$ cat config.mk
export PLATFORM = ihp-sg13g2
export DESIGN_NAME = fp_unpack_norm
export DESIGN_NICKNAME = d
export VERILOG_FILES = /design/src/rtl/fp_pkg.sv /design/src/rtl/fp_lzc.sv /design/src/rtl/fp_unpack_norm.sv
export SDC_FILE = /design/constraint.sdc
export NUM_CORES = 1
export LEC_CHECK = 0
export BUFFER_PORTS_ARGS = -buffer_cell sg13g2_buf_2
export CAP_MARGIN = 20
export CORE_UTILIZATION = 55
export CTS_CLUSTER_SIZE = 5
export DETAILED_ROUTE_END_ITERATION = 8
export HOLD_SLACK_MARGIN = 0.02
export PLACE_DENSITY_LB_ADDON = 0.15
export SLEW_MARGIN = 20
export SYNTH_ARGS = -nofsm -noshare
export SYNTH_HDL_FRONTEND = slang
export SYNTH_SLANG_ARGS = --single-unit
$ cat constraint.sdc
create_clock -name clk -period 2.36 [get_ports clk]
set_input_delay 0.118 -clock clk [delete_from_list [all_inputs] [get_ports clk]]
set_output_delay 0.118 -clock clk [all_outputs]
set_load 0.05 [all_outputs]
$ cat src/rtl/fp_pkg.sv
// rtl/fp_pkg.sv - shared float unpack helpers: bias, class codes, datapath widths
package fp_pkg;

   typedef enum logic [2:0] {
      CLS_NORM = 3'd0,
      CLS_ZERO = 3'd1,
      CLS_SUBN = 3'd2,
      CLS_INF  = 3'd3,
      CLS_NAN  = 3'd4
   } fp_class_e;

   function automatic int fp_bias(input int exp_w);
      return (1 << (exp_w - 1)) - 1;
   endfunction

   // Unbiased exponent width: room for the deepest subnormal and a sign bit.
   function automatic int fp_xw(input int exp_w);
      return exp_w + 2;
   endfunction

   function automatic int fp_lzw(input int man_w);
      return $clog2(man_w + 1);
   endfunction

endpackage

$ cat src/rtl/fp_lzc.sv
// rtl/fp_lzc.sv - combinational leading-zero counter; all-zero input yields MAN_W
module fp_lzc
   import fp_pkg::*;
#(
   parameter int MAN_W = 23,
   localparam int LZW  = fp_lzw(MAN_W)
) (
   input  logic [MAN_W-1:0] i_data,
   output logic [LZW-1:0]   o_count
);

   // Scanning upward lets the highest set bit win.
   always_comb begin
      o_count = LZW'(MAN_W);
      for (int i = 0; i < MAN_W; i++) begin
         if (i_data[i]) begin
            o_count = LZW'(MAN_W - 1 - i);
         end
      end
   end

endmodule

$ cat src/rtl/fp_unpack_norm.sv
// rtl/fp_unpack_norm.sv - two-stage IEEE-754 unpacker: classify, count zeros,
// then left-normalise subnormals and unbias the exponent, with valid/ready flow.
module fp_unpack_norm
   import fp_pkg::*;
#(
   parameter int EXP_W = 8,
   parameter int MAN_W = 23,
   parameter bit DAZ   = 1'b0,
   localparam int W    = 1 + EXP_W + MAN_W,
   localparam int XW   = fp_xw(EXP_W)
) (
   input  logic             clk,
   input  logic             rst,
   input  logic             in_valid,
   output logic             in_ready,
   input  logic [W-1:0]     in_data,
   output logic             out_valid,
   input  logic             out_ready,
   output logic             out_sign,
   output logic [XW-1:0]    out_exp,
   output logic [MAN_W:0]   out_mant,
   output logic             out_nan,
   output logic             out_snan,
   output logic             out_inf,
   output logic             out_zero,
   output logic             out_subn
);

   localparam int BIAS = fp_bias(EXP_W);
   localparam int LZW  = fp_lzw(MAN_W);

   logic             w_sign;
   logic [EXP_W-1:0] w_e;
   logic [MAN_W-1:0] w_m;
   logic             w_e_ones;
   logic             w_e_zero;
   logic             w_m_zero;
   fp_class_e        w_cls;
   logic [LZW-1:0]   w_lz;

   assign {w_sign, w_e, w_m} = in_data;
   assign w_e_ones = &w_e;
   assign w_e_zero = ~|w_e;
   assign w_m_zero = ~|w_m;

   always_comb begin
      w_cls = CLS_NORM;
      if (w_e_ones) begin
         w_cls = w_m_zero ? CLS_INF : CLS_NAN;
      end else if (w_e_zero) begin
         w_cls = w_m_zero ? CLS_ZERO : CLS_SUBN;
      end
   end

   fp_lzc #(.MAN_W(MAN_W)) u_lzc (
      .i_data  (w_m),
      .o_count (w_lz)
   );

   logic             r_s1_valid;
   logic             r_s2_valid;
   logic             w_s2_free;
   logic             w_s1_adv;
   logic             w_in_fire;

   // No skid buffer: in_ready sees out_ready combinationally through both stages.
   assign w_s2_free = ~r_s2_valid | out_ready;
   assign w_s1_adv  = r_s1_valid & w_s2_free;
   assign in_ready  = ~rst & (~r_s1_valid | w_s1_adv);
   assign w_in_fire = in_valid & in_ready;

   logic             r_s1_sign;
   logic [EXP_W-1:0] r_s1_exp;
   logic [MAN_W-1:0] r_s1_man;
   fp_class_e        r_s1_cls;
   logic [LZW-1:0]   r_s1_lz;

   always_ff @(posedge clk) begin
      if (rst) begin
         r_s1_valid <= 1'b0;
         r_s1_sign  <= 1'b0;
         r_s1_exp   <= '0;
         r_s1_man   <= '0;
         r_s1_cls   <= CLS_NORM;
         r_s1_lz    <= '0;
      end else begin
         if (in_ready) begin
            r_s1_valid <= in_valid;
         end
         if (w_in_fire) begin
            r_s1_sign <= w_sign;
            r_s1_exp  <= w_e;
            r_s1_man  <= w_m;
            r_s1_cls  <= w_cls;
            r_s1_lz   <= w_lz;
         end
      end
   end

   logic [MAN_W:0]   w_man_ext;
   logic [XW-1:0]    w_exp_unb;
   logic [XW-1:0]    w_exp_subn;
   logic [XW-1:0]    w_s2_exp;
   logic [MAN_W:0]   w_s2_mant;
   logic             w_s2_nan;
   logic             w_s2_snan;
   logic             w_s2_inf;
   logic             w_s2_zero;
   logic             w_s2_subn;

   assign w_man_ext  = {1'b0, r_s1_man};
   assign w_exp_unb  = XW'(r_s1_exp) - XW'(BIAS);
   assign w_exp_subn = XW'(0) - XW'(BIAS) - XW'(r_s1_lz);

   always_comb begin
      w_s2_exp  = w_exp_unb;
      w_s2_mant = {1'b1, r_s1_man};
      case (r_s1_cls)
         CLS_ZERO: begin
            w_s2_exp  = '0;
            w_s2_mant = '0;
         end
         CLS_SUBN: begin
            if (DAZ) begin
               w_s2_exp  = '0;
               w_s2_mant = '0;
            end else begin
               // Shifting by lz+1 lands the leading one on the integer bit.
               w_s2_exp  = w_exp_subn;
               w_s2_mant = (w_man_ext << r_s1_lz) << 1;
            end
         end
         CLS_INF, CLS_NAN: begin
            w_s2_mant = w_man_ext;
         end
         default: ;
      endcase
   end

   assign w_s2_nan  = (r_s1_cls == CLS_NAN);
   assign w_s2_snan = w_s2_nan & ~r_s1_man[MAN_W-1];
   assign w_s2_inf  = (r_s1_cls == CLS_INF);
   assign w_s2_subn = (r_s1_cls == CLS_SUBN);
   assign w_s2_zero = (r_s1_cls == CLS_ZERO) | (DAZ & w_s2_subn);

   logic             r_s2_sign;
   logic [XW-1:0]    r_s2_exp;
   logic [MAN_W:0]   r_s2_mant;
   logic             r_s2_nan;
   logic             r_s2_snan;
   logic             r_s2_inf;
   logic             r_s2_zero;
   logic             r_s2_subn;

   always_ff @(posedge clk) begin
      if (rst) begin
         r_s2_valid <= 1'b0;
         r_s2_sign  <= 1'b0;
         r_s2_exp   <= '0;
         r_s2_mant  <= '0;
         r_s2_nan   <= 1'b0;
         r_s2_snan  <= 1'b0;
         r_s2_inf   <= 1'b0;
         r_s2_zero  <= 1'b0;
         r_s2_subn  <= 1'b0;
      end else begin
         if (w_s2_free) begin
            r_s2_valid <= r_s1_valid;
         end
         if (w_s1_adv) begin
            r_s2_sign <= r_s1_sign;
            r_s2_exp  <= w_s2_exp;
            r_s2_mant <= w_s2_mant;
            r_s2_nan  <= w_s2_nan;
            r_s2_snan <= w_s2_snan;
            r_s2_inf  <= w_s2_inf;
            r_s2_zero <= w_s2_zero;
            r_s2_subn <= w_s2_subn;
         end
      end
   end

   assign out_valid = r_s2_valid;
   assign out_sign  = r_s2_sign;
   assign out_exp   = r_s2_exp;
   assign out_mant  = r_s2_mant;
   assign out_nan   = r_s2_nan;
   assign out_snan  = r_s2_snan;
   assign out_inf   = r_s2_inf;
   assign out_zero  = r_s2_zero;
   assign out_subn  = r_s2_subn;

endmodule

== Word level (Yosys, flattened, before mapping) ==
Index checks and enable logic that the tools add are counted.
Word-level totals
  register bits after elaboration: 82
  input port bits: 36
  output and inout bits: 42
Cells by class
  add/subtract/negate cells: 2
  eq/ne operators: 4
  shifts and indexed selects: 1
  muxes and demuxes: 29
  bitwise operators: 10
  reductions and logical operators: 4
Operator list (number)
  $mux W5: 16
  $pmux W24 S3: 1
  $reduce_or A23 Y1: 1
  $shl A23 B5 Y23: 1
  $pmux W10 S2: 1
  $mux W3: 6
  $sub A8 B6 Y9 const A: 1
  $sub A8 B7 Y9 const B: 1
  $mux W2: 4
  $reduce_and A8 Y1: 1
  $reduce_or A8 Y1: 1
  $eq A3 B2 Y1 const B: 2
  $and A1 B1 Y1: 4
  $not A1 Y1: 4
  $eq A3 B1 Y1 const B: 1
  $eq A3 B3 Y1 const B: 1
  $or A1 B1 Y1: 2
  $reduce_or A2 Y1: 1
  $mux W1: 1

== Logic depth before layout (Yosys ltp) ==
Gate-level depths: netlist of the first run.
  word-level depth: 23
  mapped depth: 8
  mapped depth without buffers: 6

== By module ==
From an unflattened synthesis of the first run, not the netlist that was laid out.
Second synthesis, totals
  cell total of the unflattened synthesis: 575
  area, all modules: 9757.5 um^2
By module, submodules not included
  fp_unpack_norm: times used 1, cells an instance 523, area an instance 9273.0 um^2
  fp_lzc: times used 1, cells an instance 52, area an instance 484.4 um^2

== Least setup slack after synthesis of the first run ==
No wires, ideal clock.
  kind: flip-flop to flip-flop
  from: register r_s2_valid, in the netlist out_valid
  to: register r_s1_lz[3]
  library setup time: 0.126 ns
  arrival time: 1.346 ns
  required time: 2.234 ns
  slack: 0.888 ns
  stages on the path, launching flop included: 8
  clock period less this slack: 1.472 ns
  path through: dfrbpq_1 -> nor2b_1 -> a21oi_1 -> and2_1 -> buf_2 -> buf_2 -> nand4_1 -> a21oi_1
Between the ends
  cells in the longest elaborated chain, start to end: 6
Ends and longest elaborated chain
  start: declaration: RTL line fp_unpack_norm.sv:61  | logic r_s2_valid;
  start signal: assignment: RTL line fp_unpack_norm.sv:168  | r_s2_valid <= r_s1_valid;
  $not A1 Y1: RTL line fp_unpack_norm.sv:67  | assign w_s2_free = ~r_s2_valid | out_ready;
  $or A1 B1 Y1: RTL line fp_unpack_norm.sv:67
  $and A1 B1 Y1: RTL line fp_unpack_norm.sv:68  | assign w_s1_adv = r_s1_valid & w_s2_free;
  $or A1 B1 Y1: RTL line fp_unpack_norm.sv:69  | assign in_ready = ~rst & (~r_s1_valid | w_s1_adv);
  $and A1 B1 Y1: RTL line fp_unpack_norm.sv:69
  via in_ready: RTL line fp_unpack_norm.sv:15  | output logic in_ready,
  $and A1 B1 Y1: RTL line fp_unpack_norm.sv:70  | assign w_in_fire = in_valid & in_ready;
  end signal: assignment: RTL line fp_unpack_norm.sv:95  | r_s1_lz <= w_lz;
  end: declaration: RTL line fp_unpack_norm.sv:76  | logic [LZW-1:0] r_s1_lz;
The timed path passes the listed nets, and every way through them passes these cells.
A chain may end at the register's enable or synchronous reset.

== Final worst setup path of the first run ==
  from: register r_s1_cls[0]
  to: register r_s2_mant[11], in the netlist out_mant[11]
Between the ends
  cells in the longest elaborated chain, start to end: 3
  elaborated cells on any way between the ends: 6
  classes of those cells: 4 x eq/ne; 1 x mux; 1 x reduce/logical
Ends and longest elaborated chain
  start: declaration: RTL line fp_unpack_norm.sv:75  | fp_class_e r_s1_cls;
  start signal: assignment: RTL line fp_unpack_norm.sv:94  | r_s1_cls <= w_cls;
  $eq A3 B3 Y1 or $eq A3 B2 Y1 (tied branches): RTL line fp_unpack_norm.sv:118  | case (r_s1_cls)
  $reduce_or A2 Y1: RTL line fp_unpack_norm.sv:118
  $pmux W24 S3 (*): RTL line fp_unpack_norm.sv:118
  end signal: assignment: RTL line fp_unpack_norm.sv:173  | r_s2_mant <= w_s2_mant;
  end: declaration: RTL line fp_unpack_norm.sv:148  | logic [MAN_W:0] r_s2_mant;
Mark *: on every way between the ends. The rest lies on a longest branch, timed or not.

==> results of run 1 <==
==> worst max-delay path by stage <==
| stage | from | cells after the start | endpoint | slack, ns |
|---|---|---|---|---|
| after floorplan | out_valid | 7 | r_s1_lz[3] | 0.89 |
| after global placement | r_s1_cls[0] | 8 | out_mant[11] | 0.94 |
| after detailed placement | r_s1_cls[0] | 8 | out_mant[11] | 0.87 |
| after CTS | r_s1_cls[0] | 8 | out_mant[11] | 0.86 |
| after global routing | r_s1_lz[1] | 7 | out_mant[1] | 0.69 |
| final | r_s1_cls[0] | 8 | out_mant[11] | 0.85 |
==> synth_stat cells (all sizes together) <==
cell type  instances  share of area [%]
nor4              12                2.3
buf               49                5.0
nand3             16                1.6
a221oi            19                3.0
a21o               4               0.55
nand3b             1               0.14
mux4               5                2.1
nand2b             6               0.59
o21ai             69                6.8
or2                2               0.20
nor2b              8               0.79
tiehi              1              0.079
nand4              4               0.47
and4               2               0.32
a21oi             53                5.2
a22oi             18                2.1
nor3              18                1.9
and2               7               0.69
mux2              52                 10
and3               3               0.42
xnor2              6               0.95
nor2              31                2.5
inv               12               0.71
or4                3               0.47
nand2             86                6.8
xor2               5               0.79
dfrbpq            81                 43
==> worst max-delay path: stages (launching register included) <==
cell and delay (ns):
dfrbpq_1 0.18, buf_1 0.13, nand2b_1 0.17, a21o_1 0.18
buf_1 0.14, buf_1 0.15, buf_1 0.17, a221oi_1 0.20
a21oi_1 0.09
==> metal layers <==
metal   up-vias  share of wire [%]
Metal2     2233                 51
Metal4        2                5.0
Metal1     2499                  -
Metal3      177                 44
Metal5        -              0.093
==> metrics by stage <==
stage | util, % | std cells | worst slack [ns]
6_report | 71.4 | 805 | 0.848
5_1_grt | 71.4 | 805 | 0.691
4_1_cts | 71.4 | 805 | 0.865
3_5_place_dp | 64.8 | 737 | 0.869
3_3_place_gp | 64.8 | 737 | 0.944
2_1_floorplan | - | 653 | 0.888
==> registers in the layout (all words and copies together), names as in the netlist, 3 cells and up <==
name and count:
r_s1_cls 3, out_exp 9, r_s1_lz 5, r_s1_exp 8, r_s1_man 23, out_mant 24
==> cell type report <==
cell class | instances | area, um^2
clock buffers | 17 | 392
flip-flops and latches | 81 | 3970
clock inverters | 15 | 81.6
multi-input cells | 430 | 4670
inverters | 12 | 65.3
fillers | 759 | 4590
repair buffers | 169 | 1690
tie cells | 81 | 588
==> logic make-up (layout without fill, tap and decap cells) <==
logic type,after synthesis,in the layout,share of synthesized area (%)
mux,57,57,12.4
compound gates,163,163,17.8
flops,81,81,43.3
xor+xnor,11,11,1.74
simple gates,199,199,19.1
other cells,1,81,0.0792
buf+inv,61,213,5.72
==> power by group <==
| part | internal, mW | total, mW | switching [mW] |
|---|---|---|---|
| Combinational | 0.192 | 0.469 | 0.277 |
| Sequential | 1.95 | 2.01 | 0.0528 |
| Clock | 0.531 | 0.909 | 0.378 |
| Total | 2.67 | 3.38 | 0.709 |
==> results.py, run 1 <==
metrics = {
    "run_status": {
        "status": "finished with violations",
        "failed_checks": "fanout limit",
    },
    "routing": {
        "drtIter0Drc": 332,
        "wl_metal2_um": 10300,
        "wl_metal3_um": 9060,
        "dr.pass1.iters": 5,
        "via_per_inst": 6.10,
        "wl_metal4_um": 1010,
        "detail_route.wl_per_cell_um": 25.4,
        "num_vias": 4911,
        "drc": 0,
        "final_antenna_net_count": 0,
        "wl_um": 20400,
    },
    "clocking": {
        "cts.sinks": 81,
        "clock_latency_ns": 0.34,
        "cts_buffer_depth": 2,
        "cts_hold_buf": 36,
        "cts_resized": 0,
        "postCtsSetupRepairBufs": 0,
        "cts_tree": "built",
        "numCtsBuffers": 17,
        "h-tree-depth": 4,
        "path_clk_slew_ns": 0.04,
        "clockRootBuffer": "buf_4",
    },
    "sta": {
        "timing.hold.ws_ns": 0.276,
        "finalMaxSlewViolations": 0,
        "period_needed_ns": 1.51,
        "fin_skew_ns": 0.0179,
        "fin_setup_tns_ns": 0,
        "period_share_pct": 64.1,
        "max_freq_ghz": 0.661,
        "worst_slew_pin_slew_ns": 0.374,
        "rsz0062_at_grt": "false",
        "hold_viol": 0,
        "drv_fanout": 1,
        "maxSlewHeadroom_pct": 85.1,
        "setup_viol": 0,
    },
    "global_route": {
        "grtUsagemetal4_pct": 0.272,
        "grt_max_degree": 17,
        "global_route.usage.metal3_pct": 16.7,
        "groute.usage.overall_pct": 10.5,
        "globalRoutemetal2Util_pct": 26.2,
        "grt_pass1_vias": 5063,
        "grt-ovfl-total": 0,
        "grt_first_pass_wirelength_um": 32300,
        "antenna_found_initial": 0,
        "grt-busiest-layer": "Metal2",
    },
    "worst_hold_path": {
        "worstHoldEndpoint": "out_sign",
        "min_path_cells": 5,
        "hold_start": "out_ready",
        "min_path_type": "in2reg",
    },
    "final_layout": {
        "final_common_cell": "nand2_1",
        "fin_area_mm2": 0.0115,
        "area_delta_synth_final_pct": 25.0,
        "n_antenna_cell": 0,
        "final_cell_mix": "86 x nand2_1, 81 x dfrbpq_1, 81 x tiehi",
        "nets": 828,
        "drive_above_1_share_pct": 12.7,
    },
    "place": {
        "hpwl_um": 15800,
        "port_buffers": 77,
        "gp_congestion": 0.506,
        "dpl_cell_area_mm2": 0.0104,
    },
    "setup_path": {
        "criticalPathCategory": "reg2reg",
        "r2r_slack_ns": 0.85,
        "r2r_start": "r_s1_cls[0]",
        "cp-end-kind": "flip-flop",
        "required_ns": 2.57,
        "reg2regPathDepth": 8,
        "cp_max_fo": 8,
        "critPathArrivalTime_ns": 1.72,
        "r2r_end": "out_mant[11]",
        "start_kind": "flip-flop",
    },
    "floorplanning": {
        "die_h_um": 164,
        "nWellTaps": 0,
        "coreArea_mm2": 0.0160,
        "row_count": 33,
        "die_area_mm2": 0.0269,
        "initial_core_util_pct": 57.1,
        "die_w_um": 164,
        "pin_count": 78,
    },
    "power_and_ir_drop": {
        "p_per_area_mw_per_mm2": 295,
        "total_power_mw": 3.38,
        "p_leak_nw": 353,
        "ir_worst_vdd_mv": 3.72,
    },
    "synth": {
        "syn_avg_cell_area_um2": 16.0,
        "ys_seq_area_share_pct": 43.3,
        "syn_area_mm2": 0.00917,
        "ys_types": 32,
        "yosysWarnings": 1,
        "ys_seq_elements": 81,
        "synthCells": 573,
    },
    "job": {
        "maxCapViolations": 0,
    },
}
(Power assumes the default switching activity.)
==> run 2, diff against run 1 <==
Settings changed: ABC_AREA set to 1.
Clock period 2.36 ns to 1.5 ns, I/O delays scaled along.
==> run 2 against run 1 <==
  * The flow still finishes with violations (fanout limit)
  * Total power grew 56%
  * Final cell count grew 14%
  * Register-to-register slack lost 0.74 ns
  * Synthesized area grew 0.81%
  * Critical path depth shrank 2
  * Sequential share of layout area shrank 0.30 points
  * Largest cell class unchanged
==> results.py, run 2 <==
metrics = {
    "global_route": {
        "groute.usage.overall_pct": 10.8,
        "grt_max_degree": 17,
        "grt-ovfl-total": 0,
        "antenna_found_initial": 0,
        "grt_pass1_vias": 5357,
        "grt_first_pass_wirelength_um": 33600,
    },
    "synth": {
        "yosysWarnings": 1,
        "ys_seq_area_share_pct": 42.9,
        "yosysMostFrequentCell": "o21ai_1",
        "synthTopCellsByCount": "110 x o21ai_1, 83 x nand2_1, 82 x inv_1",
        "yosysTopAreaCellShare_pct": 42.9,
        "syn_area_mm2": 0.00924,
        "ys_seq_elements": 81,
        "synthTopCellsByArea": "dfrbpq_1 43%, o21ai_1 11%, a21oi_1 7.9%",
        "syn_avg_cell_area_um2": 13.7,
        "ys_types": 35,
        "synthFlopType": "dfrbpq_1",
        "synth_top_area_cell": "dfrbpq_1",
        "synthCells": 674,
    },
    "final_layout": {
        "largest_reg_flops": 24,
        "fin_util_pct": 71.8,
        "nets": 944,
        "final_cell_mix": "110 x o21ai_1, 97 x inv_1, 84 x buf_2",
        "register_area_mm2": 0.00397,
        "area_delta_synth_final_pct": 25.1,
        "nFillCells": 777,
        "drive_above_1_share_pct": 16.5,
        "n_antenna_cell": 0,
        "multi_input_comb_area_mm2": 0.00421,
        "instances_no_fill": 921,
        "final_common_cell": "o21ai_1",
    },
    "setup_path": {
        "start_kind": "flip-flop",
        "required_ns": 1.71,
        "crit_path_cell_trace": "nor3_2, nor2_1, buf_2, buf_1, a221oi_1, a21oi_1",
        "r2r_start": "r_s1_cls[2]",
        "cp-end-kind": "flip-flop",
        "critPathArrivalTime_ns": 1.60,
        "cp_num_cells": 6,
        "reg2regPathDepth": 6,
        "cp_slowest_cell": "a221oi_1",
        "cp_max_fo": 8,
        "r2r_end": "out_mant[12]",
        "r2r_slack_ns": 0.11,
        "max_stage_delay_ns": 0.25,
        "crit_start": "r_s1_cls[2]",
        "crit_family": "simple AND/OR/NAND/NOR gates",
        "endpoint": "out_mant[12]",
        "crit_buf_inv": 2,
        "criticalPathCategory": "reg2reg",
    },
    "floorplanning": {
        "initial_core_util_pct": 57.4,
        "pin_count": 78,
        "die_h_um": 165,
        "die_w_um": 165,
        "row_count": 33,
        "coreArea_mm2": 0.0161,
        "die_area_mm2": 0.0271,
        "nWellTaps": 0,
    },
    "routing": {
        "dr.pass1.iters": 5,
        "wl_um": 21200,
        "final_antenna_net_count": 0,
        "drtIter0Drc": 498,
        "drc": 0,
        "detail_route.wl_per_cell_um": 23.0,
        "via_per_inst": 5.94,
        "num_vias": 5469,
    },
    "place": {
        "hpwl_um": 16400,
        "dpl.cell_count": 854,
        "port_buffers": 77,
        "gp_congestion": 0.552,
    },
    "run_status": {
        "status": "finished with violations",
        "failed_checks": "fanout limit",
    },
    "sta": {
        "fin_setup_tns_ns": 0,
        "rsz0062_at_grt": "false",
        "setup_viol": 0,
        "drv_fanout": 1,
        "worst_slew_pin_slew_ns": 0.268,
        "period_share_pct": 92.7,
        "fin_skew_ns": 0.00967,
        "finalMaxSlewViolations": 0,
        "maxSlewHeadroom_pct": 89.3,
        "max_freq_ghz": 0.719,
        "hold_viol": 0,
        "period_needed_ns": 1.39,
    },
    "clocking": {
        "h-tree-depth": 4,
        "clock_latency_ns": 0.34,
        "numCtsBuffers": 17,
        "postCtsSetupRepairBufs": 0,
        "cts_buffer_depth": 2,
        "cts_tree": "built",
        "clockRootBuffer": "buf_4",
        "cts.sinks": 81,
        "path_clk_slew_ns": 0.03,
    },
    "worst_hold_path": {
        "min_path_type": "in2reg",
    },
    "power_and_ir_drop": {
        "p_per_area_mw_per_mm2": 456,
        "p_leak_nw": 349,
        "ir_worst_vdd_mv": 6.90,
    },
    "job": {
        "maxCapViolations": 0,
    },
}
## run 2: repair_timing
action	4_1_cts	5_1_grt
hold buffers	35	0
endpoints found under the hold margin	36	0
endpoints found under the setup margin	0	4
gates resized for setup	0	3
## run 2: logic make-up (layout without fill, tap and decap cells)
family                    Yosys count  in the layout  synth area share, %
and+or+nand+nor                   230            230                 21.3
AOI/OAI and AO/OA                 218            218                 22.4
buffers and inverters             135            302                 11.5
DFF                                81             81                 42.9
muxes                               7              7                 1.39
xor gates and xnor gates            2              2                0.314
other                               1             81               0.0785
## run 2: per-layer routing
layer | wire, um | up-vias | part of all wire (%) | GRT usage, %
Metal3 | 9390 | 281 | 44 | 17.3
Metal2 | 10200 | 2451 | 48 | 26.5
Metal4 | 1530 | 13 | 7.2 | 0.456
Metal1 | - | 2724 | - | -
Metal5 | 68 | - | 0.32 | 0
## run 2: tightest hold or removal path, cell delays in order
cell and delay, ns:
buf_2 0.06, inv_1 0.05, nor2_2 0.08, nand3_1 0.05
nand2_1 0.04
## run 2: worst min-delay path by stage
stage	start	to	slack, ns	depth (start not counted)
floorplan	in_data[31]	r_s1_sign	0.19	2
global placement	rst	r_s1_valid	0.22	2
detailed placement	rst	out_valid	0.22	2
CTS	in_valid	r_s1_cls[0]	0.04	5
global route	in_valid	r_s1_cls[0]	0.08	5
finish	in_valid	r_s1_cls[0]	0.06	5
## run 2: cell type report
type	count	share of cell area (%)
Multi-Input combinational cell	457	36.4
Sequential cell	81	34.3
Timing Repair Buffer	177	15.2
Tie cell	81	5.08
Inverter	93	4.86
Clock buffer	17	3.39
Clock inverter	15	0.706
## run 2: power breakdown
group / internal, mW / switching, mW
sequential: 3.07 / 0.0643
combinational: 0.246 / 0.440
clock: 0.834 / 0.620
total: 4.15 / 1.12
## run 2: through the flow
| stage | power [mW] | hold WS [ns] | setup WS [ns] | cell area [um^2] |
|---|---|---|---|---|
| 3_3_place_gp | 3.76 | 0.220 | 0.164 | 10500 |
| 5_1_grt | 5.46 | 0.0814 | 0.000964 | 11600 |
| 3_5_place_dp | 3.78 | 0.224 | 0.118 | 10500 |
| 4_1_cts | 5.27 | 0.0416 | 0.110 | 11600 |
| 6_report | 5.27 | 0.0553 | 0.110 | 11600 |
| 2_1_floorplan | 3.58 | 0.186 | 0.384 | 9820 |
==> run 3, diff against run 2 <==
Settings changed: ABC_AREA 1 to not set, ABC_CLOCK_PERIOD_IN_PS set to 1500.
==> run 3 against run 2 <==
  * Flip-flop and latch count stayed put
  * Design area is 0.11% higher
  * Die area down 0.64%
  * Non-clock buffer count is 1 higher
  * Final cell count is 12% lower
  * Via count shrank 10%
  * Clock skew increased by 0.0013 ns
  * Sequential share of layout area shrank 0.053 points
  * The flow still finishes with violations (fanout limit)
  * Largest cell class unchanged
  * First-iteration DRC count down 20%
==> results.py, run 3 (synthesized netlist as in run 1, its figures left out) <==
metrics = {
    "run_status": {
        "status": "finished with violations",
        "failed_checks": "fanout limit",
    },
    "setup_path": {
        "criticalPathCategory": "in2reg",
        "endpoint": "r_s1_cls[1]",
        "cp_num_cells": 8,
        "reg2regPathDepth": 6,
        "crit_start": "in_data[7]",
        "cp_slowest_cell": "dlygate4sd3_1",
        "cp_max_fo": 5,
        "r2r_end": "out_mant[14]",
        "crit_buf_inv": 2,
        "r2r_start": "r_s1_lz[1]",
        "required_ns": 1.72,
        "max_stage_delay_ns": 0.38,
        "r2r_slack_ns": 0.19,
        "crit_path_cell_trace": "dlygate4sd3_1, buf_2, nor4_2, nand4_1, nor4_2, mux2_1, nor2_1, nor2_1",
        "crit_family": "simple AND/OR/NAND/NOR gates",
        "cp-end-kind": "flip-flop",
        "critPathArrivalTime_ns": 1.56,
        "start_kind": "input pin",
    },
    "final_layout": {
        "multi_input_comb_area_mm2": 0.00467,
        "area_delta_synth_final_pct": 26.3,
        "final_common_cell": "nand2_1",
        "largest_reg_flops": 24,
        "n_antenna_cell": 0,
        "nFillCells": 755,
        "nets": 837,
        "drive_above_1_share_pct": 13.9,
        "final_cell_mix": "86 x nand2_1, 85 x buf_2, 81 x dfrbpq_1, 81 x tiehi, 69 x o21ai_1",
        "register_area_mm2": 0.00397,
        "fin_area_mm2": 0.0116,
        "instances_no_fill": 814,
    },
    "routing": {
        "wl_metal3_um": 9370,
        "via_per_inst": 6.04,
        "drc": 0,
        "wl_um": 20500,
        "detail_route.wl_per_cell_um": 25.2,
        "final_antenna_net_count": 0,
        "wl_metal2_um": 10300,
        "wl_metal4_um": 808,
        "highest_layer": "Metal4",
        "num_vias": 4918,
        "drtIter0Drc": 399,
        "dr.pass1.iters": 4,
    },
    "sta": {
        "drv_fanout": 1,
        "setup_viol": 0,
        "rsz0062_at_grt": "false",
        "max_freq_ghz": 0.746,
        "worst_slew_pin_slew_ns": 0.372,
        "fin_setup_tns_ns": 0,
        "timing.hold.ws_ns": 0.205,
        "fin_skew_ns": 0.0110,
        "maxSlewHeadroom_pct": 85.2,
        "finalMaxSlewViolations": 0,
        "period_share_pct": 89.4,
        "period_needed_ns": 1.34,
        "hold_viol": 0,
    },
    "power_and_ir_drop": {
        "ir_worst_vdd_mv": 5.53,
        "p_leak_nw": 348,
        "p_per_area_mw_per_mm2": 462,
    },
    "global_route": {
        "antenna_found_initial": 0,
        "grt_max_degree": 17,
        "groute.usage.overall_pct": 10.4,
        "grt_first_pass_wirelength_um": 31800,
        "grt-ovfl-total": 0,
        "grt_pass1_vias": 4948,
    },
    "floorplanning": {
        "coreArea_mm2": 0.0160,
        "initial_core_util_pct": 57.1,
        "die_w_um": 164,
        "pin_count": 78,
        "row_count": 33,
        "nWellTaps": 0,
        "die_h_um": 164,
        "die_area_mm2": 0.0269,
    },
    "place": {
        "hpwl_um": 15900,
        "port_buffers": 77,
        "gp_congestion": 0.546,
        "dpl.cell_count": 746,
        "dpl_cell_area_mm2": 0.0105,
    },
    "clocking": {
        "clock_latency_ns": 0.34,
        "cts.sinks": 81,
        "cts_resized": 0,
        "clockRootBuffer": "buf_4",
        "h-tree-depth": 4,
        "path_clk_slew_ns": 0.04,
        "cts_buffer_depth": 2,
        "numCtsBuffers": 17,
        "cts_tree": "built",
    },
    "worst_hold_path": {
        "min_path_cells": 5,
        "min_path_type": "in2reg",
    },
    "job": {
        "maxCapViolations": 0,
    },
}
==> run 3: worst min-delay path by stage <==
stage / from / end / slack (ns)
final: out_ready / out_mant[22] / 0.20
after global routing: out_ready / out_mant[22] / 0.21
after CTS: out_ready / out_mant[22] / 0.19
after detailed placement: rst / out_valid / 0.24
after global placement: rst / out_valid / 0.23
after floorplan: in_valid / r_s1_valid / 0.17
==> run 3: final cells by class <==
class / count / area share [%]
multi-input cells: 430 / 40.3
flip-flops and latches: 81 / 34.3
repair buffers: 178 / 15.7
tie cells: 81 / 5.08
clock buffers: 17 / 3.39
clock inverters: 15 / 0.705
inverters: 12 / 0.564
==> run 3: layer usage <==
metal	vias to the layer above	GRT usage [%]
Metal3	153	16.6
Metal1	2519	-
Metal2	2246	25.8
Metal4	0	0
Metal5	-	0
==> run 3: worst min-delay path: stages <==
cell and delay [ns]:
buf_2 0.07, nand2b_1 0.10, nand2_1 0.11, a221oi_1 0.06, a21oi_1 0.07
==> run 3: what timing repair did <==
item	CTS	global route
hold buffers	36	0
setup endpoints to repair	0	0
setup buffers	0	0
hold endpoints to repair	36	0
==> run 3: through the flow <==
| stage | total power [mW] | util [%] | setup slack (ns) |
|---|---|---|---|
| 2_1_floorplan | 3.63 | - | 0.0278 |
| 3_3_place_gp | 3.85 | 65.5 | 0.237 |
| 3_5_place_dp | 3.86 | 65.5 | 0.195 |
| 4_1_cts | 5.35 | 72.2 | 0.181 |
| 5_1_grt | 5.52 | 72.2 | 0.0681 |
| 6_report | 5.34 | 72.2 | 0.160 |
==> run 3: where the power goes <==
part,total (mW),switching [mW],internal (mW)
logic,0.751,0.438,0.313
registers,3.16,0.0833,3.07
clock network,1.44,0.602,0.835
